===== src/rtl/branch_pc_unit.sv =====
// rtl/branch_pc_unit.sv - fetch PC register with branch/jump/jr redirect and taken-redirect counter
// Next PC priority is jr > jmp > taken branch > pc+4; a stall freezes all state.
module branch_pc_unit #(
   parameter logic [31:0] RESET_PC = 32'h0000_3000,
   parameter int          CNT_W    = 16
) (
   input  logic             clk,
   input  logic             reset,
   input  logic             stall,
   input  logic [31:0]      id_pc,
   input  logic             br,
   input  logic             cmp_out,
   input  logic [15:0]      imm16,
   input  logic             jmp,
   input  logic [25:0]      instr_index,
   input  logic             jr,
   input  logic [31:0]      rs_val,
   output logic [31:0]      pc,
   output logic [31:0]      link_addr,
   output logic             redirect,
   output logic [CNT_W-1:0] taken_cnt,
   output logic             addr_err
);

   logic [31:0]      pc_q, pc_d;
   logic [CNT_W-1:0] cnt_q, cnt_d;
   logic             err_q, err_d;

   logic [31:0] id_pc_plus4;
   logic [31:0] br_tgt;
   logic [31:0] j_tgt;
   logic [31:0] jr_tgt;
   logic        br_taken;

   assign id_pc_plus4 = id_pc + 32'd4;
   assign br_tgt      = id_pc_plus4 + {{14{imm16[15]}}, imm16, 2'b00};
   assign j_tgt       = {id_pc_plus4[31:28], instr_index, 2'b00};
   assign jr_tgt      = {rs_val[31:2], 2'b00};
   assign br_taken    = br & cmp_out;

   assign redirect  = ~stall & (jr | jmp | br_taken);
   assign link_addr = id_pc + 32'd8;

   always_comb begin
      pc_d  = pc_q;
      cnt_d = cnt_q;
      err_d = err_q;
      if (!stall) begin
         if (jr)
            pc_d = jr_tgt;
         else if (jmp)
            pc_d = j_tgt;
         else if (br_taken)
            pc_d = br_tgt;
         else
            pc_d = pc_q + 32'd4;
         // Saturate rather than wrap so software can tell the count overflowed.
         if (redirect && !(&cnt_q))
            cnt_d = cnt_q + 1'b1;
         if (jr && (rs_val[1:0] != 2'b00))
            err_d = 1'b1;
      end
   end

   always_ff @(posedge clk or posedge reset) begin
      if (reset) begin
         pc_q  <= RESET_PC;
         cnt_q <= '0;
         err_q <= 1'b0;
      end else begin
         pc_q  <= pc_d;
         cnt_q <= cnt_d;
         err_q <= err_d;
      end
   end

   assign pc        = pc_q;
   assign taken_cnt = cnt_q;
   assign addr_err  = err_q;

endmodule


===== config.mk =====
export PLATFORM = asap7
export DESIGN_NAME = branch_pc_unit
export DESIGN_NICKNAME = d
export VERILOG_FILES = /design/src/rtl/branch_pc_unit.sv
export SDC_FILE = /design/constraint.sdc
export NUM_CORES = 1
export LEC_CHECK = 0
export BUFFER_PORTS_ARGS = -buffer_cell BUFx2_ASAP7_75t_R
export CAP_MARGIN = 25
export CORE_MARGIN = 0.5
export CORE_UTILIZATION = 43
export CORNER = TC
export DETAILED_ROUTE_END_ITERATION = 7
export PLACE_DENSITY_LB_ADDON = 0.05
export SLEW_MARGIN = 30
export SYNTH_ARGS = -nofsm -noshare
export SYNTH_HDL_FRONTEND = slang
export SYNTH_SLANG_ARGS = --single-unit

===== constraint.sdc =====
# times in ps, capacitances in fF
create_clock -name clk -period 1550 [get_ports clk]
set_input_delay 310 -clock clk [delete_from_list [all_inputs] [get_ports clk]]
set_output_delay 310 -clock clk [all_outputs]
set_load 3 [all_outputs]

## Word level (Yosys, flattened, before mapping)

Index checks and enable logic that the tools add are counted.

| word-level totals | value |
|---|---|
| bits of input ports | 113 |
| word-level logic and storage cells | 23 |
| output and inout bits | 82 |
| register bits after elaboration | 49 |

| cells by class | value |
|---|---|
| reduce and logical (&&, ||, !) cells | 7 |
| bitwise gates (word level) | 5 |
| add/sub/neg operators | 5 |
| muxes and demuxes | 3 |

Operator list:

| cell | number |
|---|---|
| 2-to-1 mux 32 bit | 3 |
| adder 32 x 3 -> 32 bit, second input constant | 2 |
| adder 32 bit | 1 |
| adder 32 x 4 -> 32 bit, second input constant | 1 |
| adder 16 x 1 -> 16 bit, second input constant | 1 |
| AND reduction 16 bit | 1 |
| AND reduction 2 bit | 2 |
| AND 1 bit | 2 |
| logical AND 1 bit | 2 |
| bitwise OR 1 bit | 2 |
| nonzero test 2 bit | 1 |
| zero test 1 bit | 1 |
| NOT 1 bit | 1 |

## Logic depth before layout (Yosys ltp)

Gate-level depths: netlist of the first run.

| logic depth | value |
|---|---|
| depth after elaboration | 5 |
| gate-level depth with buffers | 14 |

## Least setup slack after synthesis of the first run

No wires, ideal clock.

| timing path | value |
|---|---|
| path kind | input to output |
| from | input id_pc[6] |
| to | output link_addr[26] |
| required time | 1240.0 ps |
| cell stages on the path | 9 |
| slack | 640.0 ps |
| buffers on the path | 2 |
| arrival time | 600.0 ps |
| path through | BUFx2 > AND4x1 > BUFx2 > AND3x1 > AND4x1 > AND2x2 > AND3x1 > AND3x1 > XNOR2x2 |

| on the way | value |
|---|---|
| word-level cells in the longest chain between the ends | 1 |

Ends and longest elaborated chain:

| what | RTL line | text |
|---|---|---|
| start: declaration | 10 | `input logic [31:0] id_pc,` |
| adder 32 x 4 -> 32 bit | 42 | `assign link_addr = id_pc + 32'd8;` |
| end: declaration | 19 | `output logic [31:0] link_addr,` |

No other way between the ends.

## Worst setup path in the final report of the first run

| timing path | value |
|---|---|
| from | input id_pc[7] |
| to | output link_addr[26] |

The elaborated chain is that of the path after synthesis.

==> out/metrics.csv, run 1 <==
metric;value;unit
flop2flop setup slack;965;ps
M2 wire length;1099;um
clock buffer depth;2;
core area;230.2;sq um
skew final;5.770;ps
worst flop-to-flop path startpoint;pc[5];
Max-cap violations;0;
Tmin final;961.5;ps
placed cells;1135;
synthesized flop and latch total;49;
Hold Crit Depth;1;
Sink Count;49;
Pre-Repair DR Iteration Count;4;
pwr/cell area;1329;nW/um^2
Critical Path RT;1240;ps
TritonCTS clock tree;done;
Synth cell types;37;
area of all placed cells without fillers;118.1;sq um
RSZ-0062 raised after global routing;no;
Die X;16.29;um
Yosys top cell by area;DFFASRHQNx1;
worst-margin pin slew;180.3;ps
Synth Area per Inst;0.1219;sq um
detailed-route DRC error count;0;
Initial Util;43.67;%
total CTS buffers;5;
DP Area;117.3;sq um
Startpoint Class;primary input;
die height;16.29;um
Post-Syn Instances;825;
Post-DP HPWL;2048;um
crit path DAT;651;ps
Placer Congestion;0.5591;
commonest non-fill, non-tap cell in the layout;BUFx2;
Final Net Count;1145;
fillers;1389;
clock network fraction of total power;14.4;%
FF-to-FF path depth;10;
Leak Pwr;86.29;nW
Hold WC Path Type;reg -> reg;
final core occ;51.30;%
Post-CTS Resized;0;
most frequent cells in the layout;BUFx2 (194), XNOR2x2 (95), INVx1 (84);
total grt overflow;0;
register area share after synthesis;18.47;%
Setup crit start;id_pc[7];
Worst Hold Path EP;pc[14];
power share of the combinational group;56.7;%
reg-to-reg endpoint;pc[30];
Post-Route Setup TNS;0;ps
M4 wire len;251;um
IO buf count;194;
root buffer cell;BUFx4;
global-route wire length before repair;3995;um
NetSw;0.00006595;W
Tcrit/Tclk final;62.03;%
vias;8561;
vias in the first global route;7788;
setup violators final;0;
final-report hold violation count;0;
Post-synth ARST share;100.0;%
post-synth top area share;18.47;%
num ports;195;
status;complete, no violations;
Skew-Pair Late Insertion Delay;62;ps
kind of critical path;in -> out;
Post-CTS Setup Inserts;0;
Clk pin slew, worst setup/hold paths;34;ps
die area;265.4;sq um
Hold Crit Start;pc[14];
M3 WL;1145;um
Post-synth top flop;DFFASRHQNx1;
antenna diode count;0;
wire length per cell;2.239;um
largest net degree at the start of global routing;34;
total track usage;11.58;%
Seq pwr share;28.9;%
CP Capture Type;primary output;
Synth area leaders;DFFASRHQNx1 (18%), XNOR2x2 (15%), AO21x1 (6.6%), XOR2x2 (5.7%), AND2x2 (5.0%);
Synth warnings;1;
Vias/cell;7.490;
crit-path max FO;14;
max_slew headroom;43.65;%
Detailed Route WL;2559;um
Mapped Area;100.5;sq um
sw frac;42.01;%
H-tree Lvls;2;
Row Count;56;
Final Max Tran Viols;0;
Hold Buf Count CTS;0;
1st-iter DRT viols;130;
ANT nets after route;0;
Worst VDD drop;481.1;uV
P_int;0.00009095;W
Cell Count, Final, Fillers Out;1143;
share of cells above drive strength 1;48.88;%
area delta synth->final;17.49;%
Max Fclk;1040;MHz
## routing by layer
layer  share of wire [%]  up-vias  track usage (%)
M1                     -     3289                -
M2                    43     4694            30.22
M3                    45      494            21.60
M4                   9.8       84            2.668
M5                   2.5        0            2.144
M6                     0        0                0
M7                     0        -                0
## critical path, cell delays in order
cell     delay, ps
BUFx2           34
AND4x1          69
AND3x1          46
AND4x1          42
AND2x2          30
AND3x1          31
AND3x1          28
XNOR2x2         35
BUFx2           24
## cells by family after synthesis
family | count (synthesis) | share of synthesized area, %
compound gates | 231 | 26.64
xor+xnor | 131 | 20.90
buf+inv | 132 | 7.106
other cells | 1 | 0.04350
fa+ha+maj | 9 | 1.320
simple gates | 272 | 25.52
flops | 49 | 18.47
## synthesized netlist by cell type (all sizes together), types with 9 or more instances
cell	number
NOR2	12
XOR2	36
OAI21	24
INV	85
XNOR2	95
OR4	10
OR2	21
AND5	11
OR3	41
AND3	38
AND2	58
BUF	47
AND4	41
NAND2	26
OA21	39
OA211	22
AO21	76
AO22	10
DFFASRHQN	49
OAI22	9
## worst max-delay path by stage
stage	cells past startpoint	slack [ps]	to
global route	9	578	link_addr[26]
finish	9	589	link_addr[26]
CTS	9	589	link_addr[26]
global placement	9	593	link_addr[26]
floorplan	9	640	link_addr[26]
detailed placement	9	589	link_addr[26]
## state kept, by name, indices dropped and copies added (netlist names)
register   cells
addr_err       1
pc            32
taken_cnt     16
## stage by stage
stage / hold slack, ps / setup slack [ps] / power [W]
3_5_place_dp: 62.51 / 589.4 / 0.0001353
3_3_place_gp: 62.19 / 593.0 / 0.0001349
2_1_floorplan: 58.57 / 640.0 / 0.0001139
4_1_cts: 60.71 / 588.8 / 0.0001574
6_report: 62.28 / 588.5 / 0.0001570
5_1_grt: 63.81 / 577.8 / 0.0001630
## power by group through the flow
| stage | sequential [W] | combinational [W] | clock (W) |
|---|---|---|---|
| after floorplan | 0.0000453 | 0.0000686 | 0 |
| after global placement | 0.0000463 | 0.0000886 | 0 |
| after detailed placement | 0.0000463 | 0.0000890 | 0 |
| after CTS | 0.0000453 | 0.0000892 | 0.0000229 |
| after global routing | 0.0000459 | 0.0000931 | 0.0000240 |
| final | 0.0000453 | 0.0000891 | 0.0000226 |
## area by class of cell
class | count | area [sq um] | share of cell area (%)
Tap cell | 112 | 3.266 | 2.765
Clock buffer | 5 | 0.5103 | 0.4320
Clock inverter | 3 | 0.3645 | 0.3086
Timing Repair Buffer | 197 | 14.76 | 12.49
Multi-Input combinational cell | 643 | 74.78 | 63.31
Inverter | 85 | 3.732 | 3.160
Tie cell | 49 | 2.143 | 1.814
Sequential cell | 49 | 18.57 | 15.72
Note: power is estimated with default switching activity, not from simulation.
==> run 2: changes to the inputs <==
- ABC_AREA: not set -> 1
- clock period: 1550 -> 1000 ps (I/O delays scaled with it)
==> run 2 against run 1 <==
Final cell count grew 26%. Critical path type unchanged. Worst setup slack lost 240 ps. Critical endpoint is now link_addr[25]. Die area grew 21%.
==> out/metrics.csv, run 2 <==
metric;value;unit;change
status;complete, no violations;;
Post-synth ARST share;100.0;%;unchanged
Die X;17.93;um;+10%
final core occ;50.06;%;-1.2 points
DP Area;140.3;sq um;+20%
crit-path max FO;15;;+1
1st-iter DRT viols;177;;+36%
Post-Route Setup TNS;0;ps;unchanged
most numerous cell in the Yosys netlist;INVx1;;
flop2flop setup slack;525;ps;-440 ps
RSZ-0062 raised after global routing;no;;
antenna diode count;0;;unchanged
CP Capture Type;primary output;;
Synth cell types;39;;+5.4%
Initial Util;43.71;%;about the same
Mapped Area;123.3;sq um;+23%
Max-cap violations;0;;unchanged
post-synth top area share;15.07;%;-3.4 points
final-report hold violation count;0;;unchanged
Hold Crit Start;pc[5];;
pwr/cell area;1830;nW/um^2;+38%
worst setup path end;link_addr[25];;
placed cells;1428;;+26%
share of cells above drive strength 1;31.25;%;-18 points
global-route wire length before repair;4551;um;+14%
Synth top cells by count;INVx1 (180), NAND2x1 (134), NOR2x1 (121);;
synthesized flop and latch total;49;;unchanged
TritonCTS clock tree;done;;
clock buffer depth;2;;unchanged
area delta synth->final;14.54;%;
Skew-Pair Late Insertion Delay;61;ps;about the same
num ports;195;;unchanged
total grt overflow;0;;unchanged
die height;17.93;um;+10%
Synth warnings;1;;unchanged
Post-CTS Setup Inserts;0;;unchanged
IO buf count;194;;unchanged
reg-to-reg endpoint;pc[28];;
Yosys top cell by area;DFFASRHQNx1;;
Pre-Repair DR Iteration Count;6;;+2
register area share after synthesis;15.07;%;-3.4 points
kind of critical path;in -> out;;
ANT nets after route;0;;unchanged
Final Net Count;1426;;+25%
max reg flops;32;;unchanged
Clk pin slew, worst setup/hold paths;29;ps;-5 ps
worst-margin pin slew;203.5;ps;+23.16 ps
Post-DP HPWL;2464;um;+20%
area of all placed cells without fillers;141.2;sq um;+20%
Cell Count, Final, Fillers Out;1436;;+26%
Post-CTS Resized;0;;unchanged
Hold Buf Count CTS;0;;unchanged
Row Count;62;;+11%
Tcrit/Tclk final;65.16;%;
total track usage;11.02;%;-0.55 points
Detailed Route WL;2890;um;+13%
core area;282.0;sq um;+22%
setup violators final;0;;unchanged
worst flop-to-flop path startpoint;pc[3];;
Post-Syn Instances;1093;;+32%
Setup crit start;id_pc[3];;
vias;9680;;+13%
Synth area leaders;DFFASRHQNx1 (15%), XOR2x2 (9.6%), NAND2x1 (9.5%), OAI21x1 (8.8%), NOR2x1 (8.6%);;
root buffer cell;BUFx4;;
wire length per cell;2.013;um;-10%
commonest non-fill, non-tap cell in the layout;BUFx2;;
Tmin final;651.6;ps;
max_slew headroom;36.42;%;-7.2 points
crit path DAT;452;ps;-200 ps
largest net degree at the start of global routing;50;;+47%
Placer Congestion;0.5787;;+3.5%
most frequent cells in the layout;BUFx2 (194), INVx1 (179), NAND2x1 (134);;
H-tree Lvls;2;;unchanged
vias in the first global route;9066;;+16%
Leak Pwr;93.92;nW;+8.8%
Worst VDD drop;799.5;uV;+66%
Critical Path RT;800;ps;-440 ps
Startpoint Class;primary input;;
Vias/cell;6.741;;-10%
skew final;4.515;ps;-1.256 ps
Post-synth top flop;DFFASRHQNx1;;
Sink Count;49;;unchanged
die area;321.5;sq um;+21%
detailed-route DRC error count;0;;unchanged
Synth Area per Inst;0.1128;sq um;-7.5%
Max Fclk;1535;MHz;
Hold WC Path Type;reg -> reg;;
FF-to-FF path depth;16;;+6
total CTS buffers;5;;unchanged
Final Max Tran Viols;0;;unchanged
run 2: critical path: stages:
cell and delay, ps:
BUFx2 28, NAND2x2 20, NOR2x2 52, AND2x2 42, AND3x1 34, NAND2x1 12, XOR2x2 33, BUFx2 23
run 2: power breakdown:
group | internal [W] | switching, W
Combinational | 0.0000650 | 0.0000917
Sequential | 0.0000589 | 0.00000838
Clock | 0.0000141 | 0.0000202
Total | 0.000138 | 0.000120
run 2: layout make-up:
class / instances / area [sq um]
clock buffer: 6 / 0.7144
sequential: 49 / 18.57
tie: 49 / 2.143
tap: 124 / 3.616
timing repair buffer: 198 / 14.49
fill: 1695 / 140.8
inverter: 190 / 8.471
clock inverter: 2 / 0.1458
multi-input combinational: 818 / 93.04
run 2: cells by family after synthesis:
logic type	count (synthesis)	synth area share (%)
XOR/XNOR	83	10.82
other	1	0.03548
buffers and inverters	225	9.426
AND/OR/NAND/NOR	435	36.82
AO/OA/AOI/OAI	296	27.29
flip-flops	49	15.07
adder cells (fa/ha/maj)	4	0.5441
run 2: how the worst min path moves through the flow:
stage / endpoint / slack (ps) / cells after the start
2_1_floorplan: pc[5] / 55 / 1
3_3_place_gp: pc[5] / 57 / 1
3_5_place_dp: pc[5] / 57 / 1
4_1_cts: pc[5] / 57 / 1
5_1_grt: pc[5] / 60 / 1
6_report: pc[5] / 56 / 1
run 2: routing by layer:
layer  GRT usage [%]  up-vias  routed length [um]  share of wire [%]
M1                 -     3905                   -                  -
M2             27.65     5238                1239                 43
M3             22.37      447                1394                 48
M4             1.536       90                 190                6.6
M5             1.869        0                  66                2.3
M6                 0        0                   0                  0
M7                 0        -                   0                  0
run 2: metrics by stage:
| stage | setup WS [ps] | power (W) | hold slack (ps) |
|---|---|---|---|
| after floorplan | 400.9 | 0.0001916 | 55.40 |
| after global placement | 304.9 | 0.0002260 | 57.42 |
| after detailed placement | 296.8 | 0.0002264 | 57.46 |
| after CTS | 348.8 | 0.0002604 | 56.75 |
| after global routing | 337.4 | 0.0002697 | 59.72 |
| final | 348.4 | 0.0002584 | 56.15 |
==> run 3: changes to the inputs <==
- clock period: 1000 -> 616 ps (I/O delays scaled with it)
==> run 3 against run 2 <==
Largest cell class unchanged. Die area stayed put. Global-route usage is 0.053 points lower. Register-to-register slack worse by 380 ps. Sequential power is 62% higher. Clock skew is 0.14 ps lower. Cell area is 0.20% higher. Largest power group unchanged. Non-clock buffer count is 4 higher. Hold slack better by 0.38 ps. First-iteration DRC count is 2.3% higher. Worst setup slack worse by 240 ps.
==> out/metrics.csv, run 3 (synthesized netlist as in run 2, its figures left out) <==
metric;value;unit;change
Seq pwr share;26.2;%;+0.2 points
vias;9692;;+0.12%
slowest stage delay, CP;47;ps;-5 ps
total grt overflow;0;;unchanged
Critical Path RT;655;ps;-145 ps
Post-CTS Resized;0;;unchanged
Startpoint Class;primary input;;
register area;18.57;sq um;unchanged
total track usage;10.97;%;-0.053 points
Final Net Count;1430;;+0.28%
area delta synth->final;14.76;%;
Hold WC Path Type;reg -> reg;;
P_int;0.0002236;W;+62%
setup violators final;0;;unchanged
1st-iter DRT viols;181;;+2.3%
skew final;4.377;ps;-0.1382 ps
multi-input logic area;93.04;sq um;unchanged
Skew-Pair Late Insertion Delay;60;ps;about the same
Post-Route Setup TNS;0;ps;unchanged
Post-DP HPWL;2478;um;+0.56%
Max Fclk;1972;MHz;
total CTS buffers;5;;unchanged
Setup crit start;id_pc[6];;
fillers;1673;;-1.3%
vias in the first global route;9054;;-0.13%
clock network fraction of total power;12.7;%;-0.6 points
global-route wire length before repair;4549;um;about the same
Post-CTS Setup Inserts;0;;unchanged
M2 wire length;1208;um;-2.5%
crit-path max FO;15;;unchanged
WP buf/inv;2;;unchanged
wire length per cell;1.999;um;-0.69%
Hold Crit Start;pc[5];;
Total Power;0.0004164;W;+61%
Clk pin slew, worst setup/hold paths;27;ps;-2 ps
RSZ-0062 raised after global routing;no;;
sw frac;46.29;%;-0.24 points
ANT nets after route;0;;unchanged
crit path DAT;546;ps;+95 ps
Pre-Repair DR Iteration Count;4;;-2
worst flop-to-flop path startpoint;pc[3];;
num ports;195;;unchanged
largest net degree at the start of global routing;34;;-32%
Tcrit/Tclk final;82.32;%;
die height;17.93;um;unchanged
Final Max Tran Viols;0;;unchanged
power share of the combinational group;61.1;%;+0.4 points
M4 wire len;207;um;+8.9%
Hold Buf Count CTS;0;;unchanged
TritonCTS clock tree;done;;
Sink Count;49;;unchanged
Detailed Route WL;2876;um;-0.48%
worst-margin pin slew;194.0;ps;-9.483 ps
most frequent cells in the layout;BUFx2 (194), INVx1 (179), NAND2x1 (134);;
max reg flops;32;;unchanged
status;complete, no violations;;
final-report hold violation count;0;;unchanged
die area;321.5;sq um;unchanged
Vias/cell;6.735;;about the same
Die X;17.93;um;unchanged
H-tree Lvls;2;;unchanged
Row Count;62;;unchanged
final setup margin;108.9;ps;-239.5 ps
Placement Setup Slack;44.80;ps;-252.0 ps
M3 WL;1401;um;+0.50%
kind of critical path;in -> reg;;
crit-path cells;BUFx2 -> NAND2x1 -> NOR2x2 -> NAND2x2 -> NOR2x2 -> AOI21x1 -> OAI21x1 -> NAND2x1 -> INVx1 -> NAND2x1 -> NOR2x1 -> NAND2x1 -> NOR2x1 -> OAI21x1 -> AND3x1 -> NOR2x1 -> OAI21x1;;
Worst VDD drop;839.3;uV;+5.0%
CP Capture Type;flop;;
commonest non-fill, non-tap cell in the layout;BUFx2;;
critical path's most frequent cell;NAND2x1;;
pwr/cell area;2944;nW/um^2;+61%
NetSw;0.0001928;W;+60%
Tmin final;507.1;ps;
clock buffer depth;2;;unchanged
Max-cap violations;0;;unchanged
Crit path max-delay family;simple AND/OR/NAND/NOR gates;;
Leak Pwr;94.35;nW;+0.46%
Initial Util;43.71;%;unchanged
max_slew headroom;39.38;%;+3.0 points
share of cells above drive strength 1;31.41;%;+0.16 points
Placer Congestion;0.5830;;+0.74%
detailed-route DRC error count;0;;unchanged
critical path's slowest cell;NOR2x2;;
antenna diode count;0;;unchanged
core area;282.0;sq um;unchanged
IO buf count;194;;unchanged
root buffer cell;BUFx4;;
-- run 3: changes by cell type in the layout (fill, tap and decap cells not counted), sizes merged --
| cell | delta |
|---|---|
| BUF | +4 |
| INV | -1 |
-- run 3: stage by stage --
step           std cells  instance area (sq um)  util, %  hold slack (ps)
3_5_place_dp        1432                  140.7    49.88            57.28
2_1_floorplan       1141                  125.4        -            55.40
4_1_cts             1439                  141.5    50.16            56.73
5_1_grt             1439                  141.5    50.16            57.56
6_report            1439                  141.5    50.16            56.53
3_3_place_gp        1432                  140.7    49.88            57.47
-- run 3: layout make-up --
type	instances	area share (%)
Sequential cell	49	13.13
Inverter	190	5.988
Multi-Input combinational cell	818	65.76
Tap cell	124	2.556
Timing Repair Buffer	202	10.49
Clock inverter	1	0.05153
Clock buffer	6	0.5050
Tie cell	49	1.515
-- run 3: power groups by stage --
| stage | clock network (W) | logic, W | registers (W) |
|---|---|---|---|
| after floorplan | 0 | 0.000201 | 0.000110 |
| after global placement | 0 | 0.000255 | 0.000112 |
| after detailed placement | 0 | 0.000256 | 0.000112 |
| after CTS | 0.0000537 | 0.000256 | 0.000109 |
| after global routing | 0.0000561 | 0.000268 | 0.000111 |
| final | 0.0000527 | 0.000255 | 0.000109 |
-- run 3: path summary, 6_finish.rpt --
| check | end | slack (ps) | cells past startpoint |
|---|---|---|---|
| hold reg to reg | pc[5] | 57 | 1 |
| hold / removal | pc[5] | 57 | 1 |
| max in group asynchronous | pc[8] | 435 | 3 |
| setup / recovery | pc[23] | 109 | 17 |
| setup reg to reg | pc[28] | 142 | 16 |
| min in group asynchronous | pc[27] | 84 | 2 |
-- run 3: per-layer routing --
metal  global-route usage (%)  part of all wire, %  vias up
M1                          -                    -     3911
M2                      27.47                   42     5184
M3                      22.71                   49      500
M4                      1.328                  7.2       97
M5                      1.526                  2.0        0
M6                          0                    0        0
M7                          0                    0        -
